--- src/rtl/imm_packer_pkg.sv ---
// Shared types and constants for the LEGv8 immediate packer.
package imm_packer_pkg;

    typedef enum logic [1:0] {
        KIND_STUR = 2'b00,
        KIND_LDUR = 2'b01,
        KIND_CBZ  = 2'b10,
        KIND_RSVD = 2'b11
    } kind_t;

    typedef enum logic [1:0] {
        ERR_NONE   = 2'b00,
        ERR_RANGE  = 2'b01,
        ERR_KIND   = 2'b10,
        ERR_UNUSED = 2'b11
    } err_code_t;

    typedef enum logic [2:0] {
        S_IDLE,
        S_CHECK,
        S_EMIT,
        S_DONE,
        S_FULL
    } state_t;

    localparam int unsigned D_IMM_W  = 9;
    localparam int unsigned CB_IMM_W = 19;

    localparam logic [10:0] OP_STUR = 11'b11111000000;
    localparam logic [10:0] OP_LDUR = 11'b11111000010;
    localparam logic [7:0]  OP_CBZ  = 8'b10110100;

endpackage

--- src/rtl/imm_fit.sv ---
// Signed range check of a 64-bit immediate against a W-bit field, plus truncation.
module imm_fit #(
    parameter int unsigned W = 9
) (
    input  logic [63:0]  i_value,
    output logic         o_fits,
    output logic [W-1:0] o_field
);

    // Bits from the field sign bit upward must all agree.
    logic [64-W:0] w_upper;

    assign w_upper = i_value[63:W-1];
    assign o_fits  = (&w_upper) | ~(|w_upper);
    assign o_field = i_value[W-1:0];

endmodule

--- src/rtl/imm_packer.sv ---
// Encodes STUR/LDUR/CBZ requests into LEGv8 words and writes them to imem sequentially.
module imm_packer
    import imm_packer_pkg::*;
#(
    parameter int unsigned AW = 6
) (
    input  logic          clk,
    input  logic          reset,
    input  logic          in_valid,
    output logic          in_ready,
    input  logic [1:0]    in_kind,
    input  logic [4:0]    in_rt,
    input  logic [4:0]    in_rn,
    input  logic [63:0]   in_imm,
    output logic          wr_en,
    output logic [AW-1:0] wr_addr,
    output logic [31:0]   wr_data,
    output logic          err,
    output logic [1:0]    err_code,
    output logic [AW:0]   count,
    output logic          full
);

    localparam logic [AW:0] CAP = {1'b1, {AW{1'b0}}};

    state_t    r_state;
    kind_t     r_kind;
    logic [4:0]  r_rt;
    logic [4:0]  r_rn;
    logic [63:0] r_imm;
    logic        r_ok;
    err_code_t   r_code;
    logic [31:0] r_word;

    logic                w_d_fits;
    logic [D_IMM_W-1:0]  w_d_field;
    logic                w_cb_fits;
    logic [CB_IMM_W-1:0] w_cb_field;
    logic [31:0]         w_word;
    logic                w_ok;
    err_code_t           w_code;
    logic                w_last;

    imm_fit #(.W(D_IMM_W)) u_fit_d (
        .i_value (r_imm),
        .o_fits  (w_d_fits),
        .o_field (w_d_field)
    );

    imm_fit #(.W(CB_IMM_W)) u_fit_cb (
        .i_value (r_imm),
        .o_fits  (w_cb_fits),
        .o_field (w_cb_field)
    );

    assign w_last = ((count + 1'b1) == CAP);

    // Assemble the candidate word and classify the latched request.
    always_comb begin
        w_word = '0;
        w_ok   = 1'b0;
        w_code = ERR_NONE;
        case (r_kind)
            KIND_STUR: begin
                w_word = {OP_STUR, w_d_field, 2'b00, r_rn, r_rt};
                w_ok   = w_d_fits;
            end
            KIND_LDUR: begin
                w_word = {OP_LDUR, w_d_field, 2'b00, r_rn, r_rt};
                w_ok   = w_d_fits;
            end
            KIND_CBZ: begin
                w_word = {OP_CBZ, w_cb_field, r_rt};
                w_ok   = w_cb_fits;
            end
            default: begin
                w_ok = 1'b0;
            end
        endcase
        if (r_kind == KIND_RSVD) begin
            w_code = ERR_KIND;
        end else if (!w_ok) begin
            w_code = ERR_RANGE;
        end
    end

    // Request FSM with registered handshake, write strobe, error pulse and address counter.
    always_ff @(posedge clk) begin
        if (reset) begin
            r_state  <= S_IDLE;
            r_kind   <= KIND_STUR;
            r_rt     <= '0;
            r_rn     <= '0;
            r_imm    <= '0;
            r_ok     <= 1'b0;
            r_code   <= ERR_NONE;
            r_word   <= '0;
            in_ready <= 1'b1;
            wr_en    <= 1'b0;
            wr_addr  <= '0;
            wr_data  <= '0;
            err      <= 1'b0;
            err_code <= ERR_NONE;
            count    <= '0;
            full     <= 1'b0;
        end else begin
            case (r_state)
                S_IDLE: begin
                    in_ready <= ~full;
                    if (in_valid && in_ready) begin
                        r_kind   <= kind_t'(in_kind);
                        r_rt     <= in_rt;
                        r_rn     <= in_rn;
                        r_imm    <= in_imm;
                        in_ready <= 1'b0;
                        r_state  <= S_CHECK;
                    end
                end
                S_CHECK: begin
                    r_ok    <= w_ok;
                    r_code  <= w_code;
                    r_word  <= w_word;
                    r_state <= S_EMIT;
                end
                S_EMIT: begin
                    if (r_ok) begin
                        wr_en   <= 1'b1;
                        wr_data <= r_word;
                    end else begin
                        err      <= 1'b1;
                        err_code <= r_code;
                    end
                    r_state <= S_DONE;
                end
                S_DONE: begin
                    wr_en    <= 1'b0;
                    err      <= 1'b0;
                    err_code <= ERR_NONE;
                    if (r_ok) begin
                        count <= count + 1'b1;
                        // Address holds at the top slot instead of wrapping to zero.
                        if (!w_last) begin
                            wr_addr <= wr_addr + 1'b1;
                        end
                    end
                    if (r_ok && w_last) begin
                        full     <= 1'b1;
                        in_ready <= 1'b0;
                        r_state  <= S_FULL;
                    end else begin
                        in_ready <= 1'b1;
                        r_state  <= S_IDLE;
                    end
                end
                S_FULL: begin
                    in_ready <= 1'b0;
                    wr_en    <= 1'b0;
                end
                default: begin
                    r_state <= S_IDLE;
                end
            endcase
        end
    end

endmodule
--- config.mk ---
export PLATFORM = asap7
export DESIGN_NAME = imm_packer
export DESIGN_NICKNAME = d
export VERILOG_FILES = /design/src/rtl/imm_packer_pkg.sv /design/src/rtl/imm_fit.sv /design/src/rtl/imm_packer.sv
export SDC_FILE = /design/constraint.sdc
export NUM_CORES = 1
export LEC_CHECK = 0
export BUFFER_PORTS_ARGS = -buffer_cell BUFx2_ASAP7_75t_R
export CAP_MARGIN = 10
export CORE_MARGIN = 1
export CORE_UTILIZATION = 50
export CORNER = WC
export DETAILED_ROUTE_END_ITERATION = 8
export PLACE_DENSITY = 0.84
export SLEW_MARGIN = 10
export SYNTH_ARGS = -nofsm -noshare
export SYNTH_HDL_FRONTEND = slang
export SYNTH_SLANG_ARGS = --single-unit
--- constraint.sdc ---
# times in ps, capacitances in fF
create_clock -name clk -period 402 [get_ports clk]
set_input_delay 80.4 -clock clk [delete_from_list [all_inputs] [get_ports clk]]
set_output_delay 80.4 -clock clk [all_outputs]
set_load 3 [all_outputs]
==> flow_metrics.env, run 1 <==
export IMPL_status="finished, final reports clean"
export IMPL_grt_max_degree=62
export IMPL_path_clk_slew_ps=25
export IMPL_crit_path_end_kind="register"
export IMPL_hold_viol=0
export IMPL_power_frac_clock_pct=34.8
export IMPL_die_area_sq_um=268.0
export IMPL_tritoncts="built"
export IMPL_fillerInstances=963
export IMPL_drive_above_1_share_pct=46.30
export IMPL_netlist_area_sq_um=103.3
export IMPL_worstMarginPinSlew_ps=147.0
export IMPL_min_path_cells=2
export IMPL_maxCapViolCount=0
export IMPL_crit_required_ps=500
export IMPL_chipWidth_microns=16.37
export IMPL_avgRoutedWirePerCell_microns=1.799
export IMPL_swShare_pct=26.45
export IMPL_cp_max_fo=2
export IMPL_rsz0062_at_grt="true"
export IMPL_drv_slew=0
export IMPL_via_count=6828
export IMPL_reg2regPathDepth=5
export IMPL_power_frac_comb_pct=20.4
export IMPL_hold_start="in_imm[56]"
export IMPL_setup_violations=0
export IMPL_clock_sinks=155
export IMPL_root_buffer="BUFx4"
export IMPL_diodes=0
export IMPL_r2r_start="r_imm[38]"
export IMPL_p_seq_share_pct=44.8
export IMPL_path_class="reg2reg"
export IMPL_synth_seq_cells=155
export IMPL_grt_use_total_pct=8.260
export IMPL_synth_yosys_warnings=1
export IMPL_max_slew_margin_rel_pct=54.06
export IMPL_crit_arrival_ps=497
export IMPL_setup_tns_ps=0
export IMPL_synth_avg_cell_area_sq_um=0.1278
export IMPL_power_leakage_uw=1.516
export IMPL_grt_pass1_vias=6297
export IMPL_reg2reg_to="r_ok"
export IMPL_gr_max_usage_layer="M2"
export IMPL_drc=0
export IMPL_mostFrequentLayoutCells="224 x BUFx2, 155 x DFFHQNx1, 119 x OA211x2"
export IMPL_initial_core_util_pct=51.40
export IMPL_ys_types=28
export IMPL_gp_congestion=0.5345
export IMPL_port_buffers=127
export IMPL_core_rowCount=52
export IMPL_skew_ps=9.710
export IMPL_synth_yosys_seq_area_share_pct=43.77
export IMPL_grt_use_m2_pct=19.08
export IMPL_coreArea_sq_um=200.9
export IMPL_grt_overflow=0
export IMPL_grtUsagem4_pct=3.366
export IMPL_switching_power_uw=268.8
export IMPL_ir_worst_vdd_v=0.003324
export IMPL_cts_buffers=17
export IMPL_synthToLayoutAreaGrowth_pct=15.18
export IMPL_cts_max_level=4
export IMPL_grt_pass1_wl_microns=2894
export IMPL_die_h_microns=16.37
export IMPL_clk_insertion_delay_late_ps=125
export IMPL_hold_class="in2reg"
export IMPL_drtAntennaViolNets=0
export IMPL_dr_pass1_iters=3
export IMPL_power_uw=1017
export IMPL_cp_start_kind="register"
export IMPL_max_freq_ghz=2.506
export IMPL_reg2reg_setup_slack_ps=3
export IMPL_io_pins=130
export IMPL_drt_iter0_drc=182
export IMPL_final_common_cell="BUFx2"
export IMPL_routed_wl_microns=1839
export IMPL_worstHoldEndpoint="r_imm[56]"
export IMPL_fin_nets=984
export IMPL_post_route_min_period_ps=399.1
export IMPL_dpl_hpwl_microns=1316
export IMPL_m3_usage_pct=15.60
export IMPL_p_int_uw=746.2
export IMPL_p_per_area_nw_per_um2=8547
export IMPL_finalCritPeriodShare_pct=99.27
export IMPL_syn_inst=808
export IMPL_clockBufferDepth=2
export IMPL_via_per_inst=6.681
worst max-delay path by stage:
stage / start / end / cells after the start
6_report: r_imm[38] / r_ok / 5
5_1_grt: r_imm[39] / r_ok / 5
4_1_cts: r_imm[38] / r_ok / 7
3_5_place_dp: r_imm[38] / r_ok / 5
3_3_place_gp: r_imm[39] / r_ok / 5
2_1_floorplan: r_state[0] / count[6] / 6
power by group through the flow:
stage	clock network [uW]	logic, uW	registers [uW]
CTS	355	200	455
finish	354	207	455
global route	368	219	458
global placement	0	197	467
floorplan	0	189	466
detailed placement	0	199	467
final cells by class:
cell class | instances | area [sq um] | share of cell area [%]
Timing Repair Buffer | 242 | 18.59 | 15.63
Inverter | 85 | 3.791 | 3.187
Multi-Input combinational cell | 402 | 42.09 | 35.39
Tie cell | 2 | 0.08748 | 0.07355
Clock buffer | 24 | 4.957 | 4.168
Sequential cell | 155 | 45.20 | 38.00
Tap cell | 104 | 3.033 | 2.550
Clock inverter | 8 | 1.196 | 1.005
timing repair:
action,in CTS,in global routing
resized for setup,0,4
setup buffers,1,2
pin swaps,7,8
hold endpoints to repair,3,53
endpoints found under the setup margin,1,9
hold buffers,1,53
metrics by stage:
stage / utilization (%) / std cells / hold WS (ps) / area, sq um / setup WS, ps
after floorplan: - / 809 / 76.58 / 103.6 / -12.27
after global placement: 54.07 / 934 / 78.93 / 108.6 / 2.891
after detailed placement: 54.07 / 934 / 79.76 / 108.6 / -2.833
after CTS: 57.21 / 968 / 1.468 / 114.9 / 0.6171
after global routing: 59.20 / 1022 / 0.02501 / 118.9 / -3.491
final: 59.20 / 1022 / 7.104 / 118.9 / 2.941
state kept, by name, summed over array words and instances, names as in the netlist:
signal	cells
count	7
err	1
err_code	2
full	1
in_ready	1
r_code	2
r_imm	64
r_kind	2
r_ok	1
r_rn	5
r_rt	5
r_state	3
r_word	27
wr_addr	6
wr_data	27
wr_en	1
layer usage:
metal  vias up  routed length (microns)
M1        2842                        -
M2        3562                      722
M3         346                      894
M4          78                      159
M5           0                       63
M6           0                        0
M7           -                        0
critical path, stage by stage (launching register included):
cell	delay, ps
DFFHQNx1	84
OR4x1	60
OR5x1	61
OR4x1	67
OR5x1	73
NAND3x1	27
cell usage after synthesis:
library cell | count | area, sq um
NOR3x1 | 1 | 0.1604
AO21x1 | 9 | 0.7873
INVx1 | 84 | 3.674
NAND3x1 | 1 | 0.1604
XOR2x2 | 1 | 0.1604
OR3x1 | 25 | 2.187
TIELOx1 | 1 | 0.04374
AOI21x1 | 5 | 0.5832
DFFHQNx1 | 155 | 45.20
OA211x2 | 119 | 13.88
BUFx3 | 3 | 0.2624
AND4x1 | 12 | 1.225
AND5x1 | 7 | 0.8165
AND2x2 | 13 | 1.137
OAI21x1 | 4 | 0.4666
BUFx2 | 160 | 11.66
AND3x1 | 18 | 1.575
AOI211x1 | 14 | 2.449
OA21x2 | 6 | 0.6124
OAI22x1 | 10 | 1.458
OR5x1 | 8 | 0.9331
OR2x2 | 6 | 0.5249
NOR2x1 | 3 | 0.2624
BUFx6f | 2 | 0.2916
OR4x1 | 21 | 2.143
XNOR2x2 | 2 | 0.3208
NAND2x1 | 117 | 10.24
INVx2 | 1 | 0.05832
kinds of logic (layout without fill, tap and decap cells):
kind of cell | count (synthesis) | count (layout) | share of synthesized area, %
DFF | 155 | 155 | 43.77
other | 1 | 2 | 0.04235
xor gates and xnor gates | 3 | 3 | 0.4659
buffers and inverters | 250 | 359 | 15.45
AOI/OAI and AO/OA | 167 | 167 | 19.60
and+or+nand+nor | 232 | 232 | 20.68
Note: power is estimated with default switching activity, not from simulation.
==> run 2: changes to the inputs <==
ABC_AREA = 1   (was default)
==> run 2 against run 1 <==
Effect of this change: non-clock buffer count down 87; synthesized area is 5.1% higher; first-iteration DRC count increased by 4.4%; combinational power decreased by 23%; critical endpoint is now r_imm[34]; cell area is 4.7% higher; global-route usage down 0.19 points; utilization decreased by 1.0 points; via count increased by 2.4%; setup slack better by 8.0 ps; critical path depth increased by 2.
==> flow_metrics.env, run 2 <==
export IMPL_status="finished, final reports clean"
export IMPL_ys_flop_type="DFFHQNx1"
export IMPL_crit_required_ps=518
export IMPL_synth_yosys_warnings=1
export IMPL_p_seq_share_pct=43.2
export IMPL_mostFrequentLayoutCells="155 x DFFHQNx1, 138 x BUFx2, 129 x INVx1"
export IMPL_io_pins=130
export IMPL_ys_types=27
export IMPL_core_rowCount=54
export IMPL_drc=0
export IMPL_max_freq_ghz=2.557
export IMPL_grt_pass1_vias=6582
export IMPL_p_int_uw=719.8
export IMPL_die_h_microns=16.73
export IMPL_cp_start_kind="register"
export IMPL_finish_utilization_pct=58.16
export IMPL_grt_overflow=0
export IMPL_chipWidth_microns=16.73
export IMPL_routed_wl_microns=1816
export IMPL_m2_length_microns=730
export IMPL_swShare_pct=25.80
export IMPL_synth_seq_cells=155
export IMPL_hold_class="in2reg"
export IMPL_route_m4_wl_microns=165
export IMPL_worstMarginPinSlew_ps=156.6
export IMPL_cp_max_fo=29
export IMPL_grt_pass1_wl_microns=2977
export IMPL_initial_core_util_pct=50.67
export IMPL_grt_max_degree=58
export IMPL_fin_nets=1078
export IMPL_netlist_area_sq_um=108.5
export IMPL_path_clk_slew_ps=25
export IMPL_synthToLayoutAreaGrowth_pct=14.78
export IMPL_yosysTopAreaCellShare_pct=41.65
export IMPL_dr_pass1_iters=4
export IMPL_avgRoutedWirePerCell_microns=1.621
export IMPL_skew_ps=8.581
export IMPL_max_slew_margin_rel_pct=51.06
export IMPL_synth_avg_cell_area_sq_um=0.1199
export IMPL_crit_path_end_kind="register"
export IMPL_synth_area_leaders="DFFHQNx1 42%, NOR2x1 9.6%, NAND2x1 8.0%"
export IMPL_via_per_inst=6.240
export IMPL_dpl_hpwl_microns=1400
export IMPL_clock_sinks=155
export IMPL_drive_above_1_share_pct=35.67
export IMPL_tritoncts="built"
export IMPL_power_leakage_uw=1.649
export IMPL_place_ws_ps=-0.8640
export IMPL_hold_viol=0
export IMPL_via_count=6989
export IMPL_post_route_min_period_ps=391.1
export IMPL_port_buffers=127
export IMPL_grt_use_total_pct=8.068
export IMPL_finalWorstSetupSlack_ps=10.94
export IMPL_synth_top_area_cell="DFFHQNx1"
export IMPL_reg_top3="r_imm (64), r_word (27), wr_data (27)"
export IMPL_clockBufferDepth=2
export IMPL_synth_most_common_cell="DFFHQNx1"
export IMPL_cts_max_level=4
export IMPL_power_frac_comb_pct=16.5
export IMPL_drtAntennaViolNets=0
export IMPL_largest_register_ffs=64
export IMPL_drt_iter0_drc=190
export IMPL_synth_yosys_seq_area_share_pct=41.65
export IMPL_fillerInstances=1074
export IMPL_p_per_area_nw_per_um2=7807
export IMPL_cts_hold_fix_buffers=0
export IMPL_power_frac_clock_pct=40.4
export IMPL_async_flop_share_pct=0
export IMPL_final_common_cell="DFFHQNx1"
export IMPL_coreArea_sq_um=214.2
export IMPL_syn_inst=905
export IMPL_die_area_sq_um=280.0
export IMPL_gp_congestion=0.5455
export IMPL_crit_arrival_ps=507
export IMPL_diodes=0
export IMPL_rsz0062_at_grt="true"
export IMPL_synthTopCellsByCount="155 x DFFHQNx1, 131 x INVx1, 119 x NOR2x1"
export IMPL_largest_register="r_imm"
export IMPL_clk_insertion_delay_late_ps=125
export IMPL_path_class="reg2reg"
export IMPL_cts_buffers=17
export IMPL_m3WireLength_microns=857
export IMPL_ir_worst_vdd_v=0.002869
export IMPL_finalCritPeriodShare_pct=97.28
export IMPL_drv_slew=0
export IMPL_root_buffer="BUFx4"
export IMPL_switching_power_uw=250.9
export IMPL_setup_violations=0
export IMPL_maxCapViolCount=0
[run 2: layout make-up]
class | count | area (sq um) | area share (%)
Multi-Input combinational cell | 530 | 50.84 | 40.82
Tap cell | 108 | 3.149 | 2.528
Inverter | 138 | 6.240 | 5.010
Clock inverter | 8 | 1.123 | 0.9013
Timing Repair Buffer | 155 | 12.36 | 9.926
Tie cell | 2 | 0.08748 | 0.07023
Clock buffer | 24 | 5.555 | 4.460
Sequential cell | 155 | 45.20 | 36.29
[run 2: final timing paths]
path	startpoint	to	slack, ps	cells past startpoint
max	r_state[1]	r_imm[34]	11	7
min	in_imm[46]	r_imm[46]	12	3
min reg2reg	wr_data[13]	wr_data[13]	78	1
max reg2reg	r_state[1]	r_imm[34]	11	7
[run 2: kinds of logic after synthesis]
family / Yosys count / synth area share, %
and+or+nand+nor: 333 / 27.50
AOI/OAI and AO/OA: 195 / 18.98
buffers and inverters: 219 / 11.53
xor gates and xnor gates: 2 / 0.2956
other: 1 / 0.04031
DFF: 155 / 41.65
[run 2: through the flow]
step | area (sq um) | TNS, ps | hold slack, ps | power [uW] | instances
2_1_floorplan | 108.6 | 0 | 75.54 | 577.6 | 906
3_3_place_gp | 117.3 | 0 | 78.34 | 589.3 | 1086
3_5_place_dp | 117.3 | -0.8640 | 78.49 | 590.8 | 1086
4_1_cts | 124.0 | 0 | 8.794 | 975.0 | 1118
5_1_grt | 124.6 | -10.53 | 5.378 | 997.7 | 1120
6_report | 124.6 | 0 | 11.97 | 972.4 | 1120
[run 2: power groups by stage]
stage	registers (uW)	logic [uW]	clock network (uW)
finish	420	160	392
global route	421	170	407
CTS	420	160	395
detailed placement	432	159	0
global placement	432	158	0
floorplan	430	147	0
[run 2: timing repair]
action,in CTS,in global routing
pin swaps,0,0
resized for setup,1,10
setup endpoints to repair,10,60
setup buffers,0,2
[run 2: worst max-delay path, stage by stage (launching register included)]
cell and delay [ps]:
DFFHQNx1 101, AND2x2 47, AND3x1 46, BUFx6f 41
BUFx10 50, NOR2x1 25, AO21x1 35, AND2x2 29
[run 2: routing by layer]
layer / global-route usage, % / up-vias / share of wire, %
M4: 2.851 / 73 / 9.1
M2: 18.36 / 3622 / 40
M5: 2.607 / 2 / 3.5
M1: - / 2980 / -
M3: 15.69 / 312 / 47
M7: 0 / - / 0
M6: 0 / 0 / 0
==> run 3: changes to the inputs <==
BUFFER_PORTS_ARGS = default   (was -buffer_cell BUFx2_ASAP7_75t_R)
DONT_BUFFER_PORTS = 1   (was default)
PLACE_DENSITY = 0.78   (was 0.84)
==> run 3 against run 2 <==
Effect of this change: non-clock buffer count fell by 59; worst hold slack worse by 6.8 ps; clock power down 9.4%; total power decreased by 3.7%; critical endpoint is now r_kind[1]; largest power group unchanged.
==> flow_metrics.env, run 3 (same netlist as run 2, synthesis figures left out) <==
export IMPL_status="finished, final reports clean"
export IMPL_cts_max_level=4
export IMPL_grt_max_degree=50
export IMPL_power_leakage_uw=1.519
export IMPL_reg_top3="r_imm (64), r_word (27), wr_data (27)"
export IMPL_final_common_cell="DFFHQNx1"
export IMPL_cts_buffers=17
export IMPL_clock_sinks=155
export IMPL_rsz0062_at_grt="true"
export IMPL_gr_max_usage_layer="M2"
export IMPL_fin_nets=1019
export IMPL_grtUsagem4_pct=3.407
export IMPL_die_h_microns=16.73
export IMPL_via_count=6746
export IMPL_skew_ps=9.045
export IMPL_finalCritPeriodShare_pct=98.40
export IMPL_synthToLayoutAreaGrowth_pct=10.79
export IMPL_drc=0
export IMPL_setup_violations=0
export IMPL_mostFrequentLayoutCells="155 x DFFHQNx1, 130 x INVx1, 119 x NOR2x1"
export IMPL_dpl_hpwl_microns=1361
export IMPL_crit_required_ps=515
export IMPL_drt_iter0_drc=159
export IMPL_max_slew_margin_rel_pct=48.25
export IMPL_hold_viol=0
export IMPL_io_pins=130
export IMPL_drtAntennaViolNets=0
export IMPL_clockBufferDepth=2
export IMPL_tritoncts="built"
export IMPL_via_per_inst=6.358
export IMPL_initial_core_util_pct=50.67
export IMPL_drv_slew=0
export IMPL_cp_max_fo=16
export IMPL_finish_utilization_pct=56.14
export IMPL_grt_pass1_vias=6166
export IMPL_port_buffers=0
export IMPL_clk_insertion_delay_late_ps=125
export IMPL_path_class="reg2reg"
export IMPL_hold_class="in2reg"
export IMPL_power_uw=936.0
export IMPL_grt_use_total_pct=8.051
export IMPL_drive_above_1_share_pct=31.58
export IMPL_chipWidth_microns=16.73
export IMPL_ir_worst_vdd_v=0.003096
export IMPL_avgRoutedWirePerCell_microns=1.724
export IMPL_core_rowCount=54
export IMPL_routed_wl_microns=1829
export IMPL_cp_start_kind="register"
export IMPL_grt_pass1_wl_microns=2934
export IMPL_worstMarginPinSlew_ps=165.6
export IMPL_largest_register="r_imm"
export IMPL_slowest_stage="DFFHQNx1"
export IMPL_maxCapViolCount=0
export IMPL_max_freq_ghz=2.528
export IMPL_diodes=0
export IMPL_m3_usage_pct=15.00
export IMPL_dr_pass1_iters=3
export IMPL_crit_path_max_incr_delay_ps=100
export IMPL_p_per_area_nw_per_um2=7786
export IMPL_die_area_sq_um=280.0
export IMPL_gp_congestion=0.5411
export IMPL_post_route_min_period_ps=395.6
export IMPL_largest_register_ffs=64
export IMPL_root_buffer="BUFx4"
export IMPL_grt_use_m2_pct=18.60
export IMPL_grt_overflow=0
export IMPL_crit_path_end_kind="register"
export IMPL_path_cells="AND2x2, AND3x1, BUFx6f, BUFx3, NAND2x1, OA211x2"
export IMPL_path_clk_slew_ps=25
export IMPL_crit_arrival_ps=509
export IMPL_coreArea_sq_um=214.2
## run 3: cell types whose count changed in the layout (fill, tap and decap cells not counted), moves of 2 or more
cell          previous run  this run
BUFx2                  138        81
BUFx24                   4         2
INVx6                    6         3
BUFx10                  19        17
CKINVDCx6p67             0         2
CKINVDCx5p33             0         2
BUFx6f                  10         7
BUFx12f                  0         3
## run 3: final cells by class
cell class                      count  area, sq um
Multi-Input combinational cell    530        50.78
Sequential cell                   155        45.20
Inverter                          138        6.211
Fill cell                        1059        93.92
Tie cell                            2      0.08748
Clock inverter                     10        1.939
Clock buffer                       22        4.636
Tap cell                          108        3.149
Timing Repair Buffer               96        8.223
## run 3: final timing paths
path	endpoint	cells past startpoint	from	slack (ps)
setup / recovery	r_kind[1]	6	r_state[1]	6
hold / removal	r_imm[15]	3	in_imm[15]	5
setup reg to reg	r_kind[1]	6	r_state[1]	6
hold reg to reg	wr_data[17]	1	wr_data[17]	78
## run 3: repair_timing
| action | 4_1_cts | 5_1_grt |
|---|---|---|
| setup buffers | 0 | 1 |
| endpoints found under the hold margin | 68 | 17 |
| setup endpoints to repair | 0 | 44 |
| gates resized for setup | 0 | 10 |
| hold buffers | 46 | 17 |
## run 3: metrics by stage
| step | setup slack, ps | instance area [sq um] | cells | hold WS, ps | TNS, ps |
|---|---|---|---|---|---|
| final | 6.443 | 120.2 | 1061 | 5.206 | 0 |
| after global routing | -1.499 | 120.2 | 1061 | 0.01221 | -1.994 |
| after CTS | 0.2695 | 118.3 | 1043 | 0.2606 | 0 |
| after detailed placement | 0.6863 | 108.4 | 965 | 74.90 | 0 |
| after global placement | 6.343 | 108.4 | 965 | 74.25 | 0 |
| after floorplan | 1.018 | 108.6 | 906 | 75.54 | 0 |
## run 3: critical path: cells and delay by family (launching register included)
kind	cells	cell delay, ps
AND/OR/NAND/NOR	3	115
buffers and inverters	2	110
AO/OA/AOI/OAI	1	55
flip-flops	1	100
## run 3: layer usage
layer / routed length [microns] / part of all wire (%) / vias up
M1: - / - / 2862
M2: 774 / 42 / 3500
M3: 838 / 46 / 312
M4: 151 / 8.3 / 70
M5: 64 / 3.5 / 2
M6: 0 / 0 / 0
M7: 0 / 0 / -
## run 3: where the power goes
part           switching [uW]  internal [uW]
combinational            81.1           79.3
clock                     151            203
sequential               19.8            400
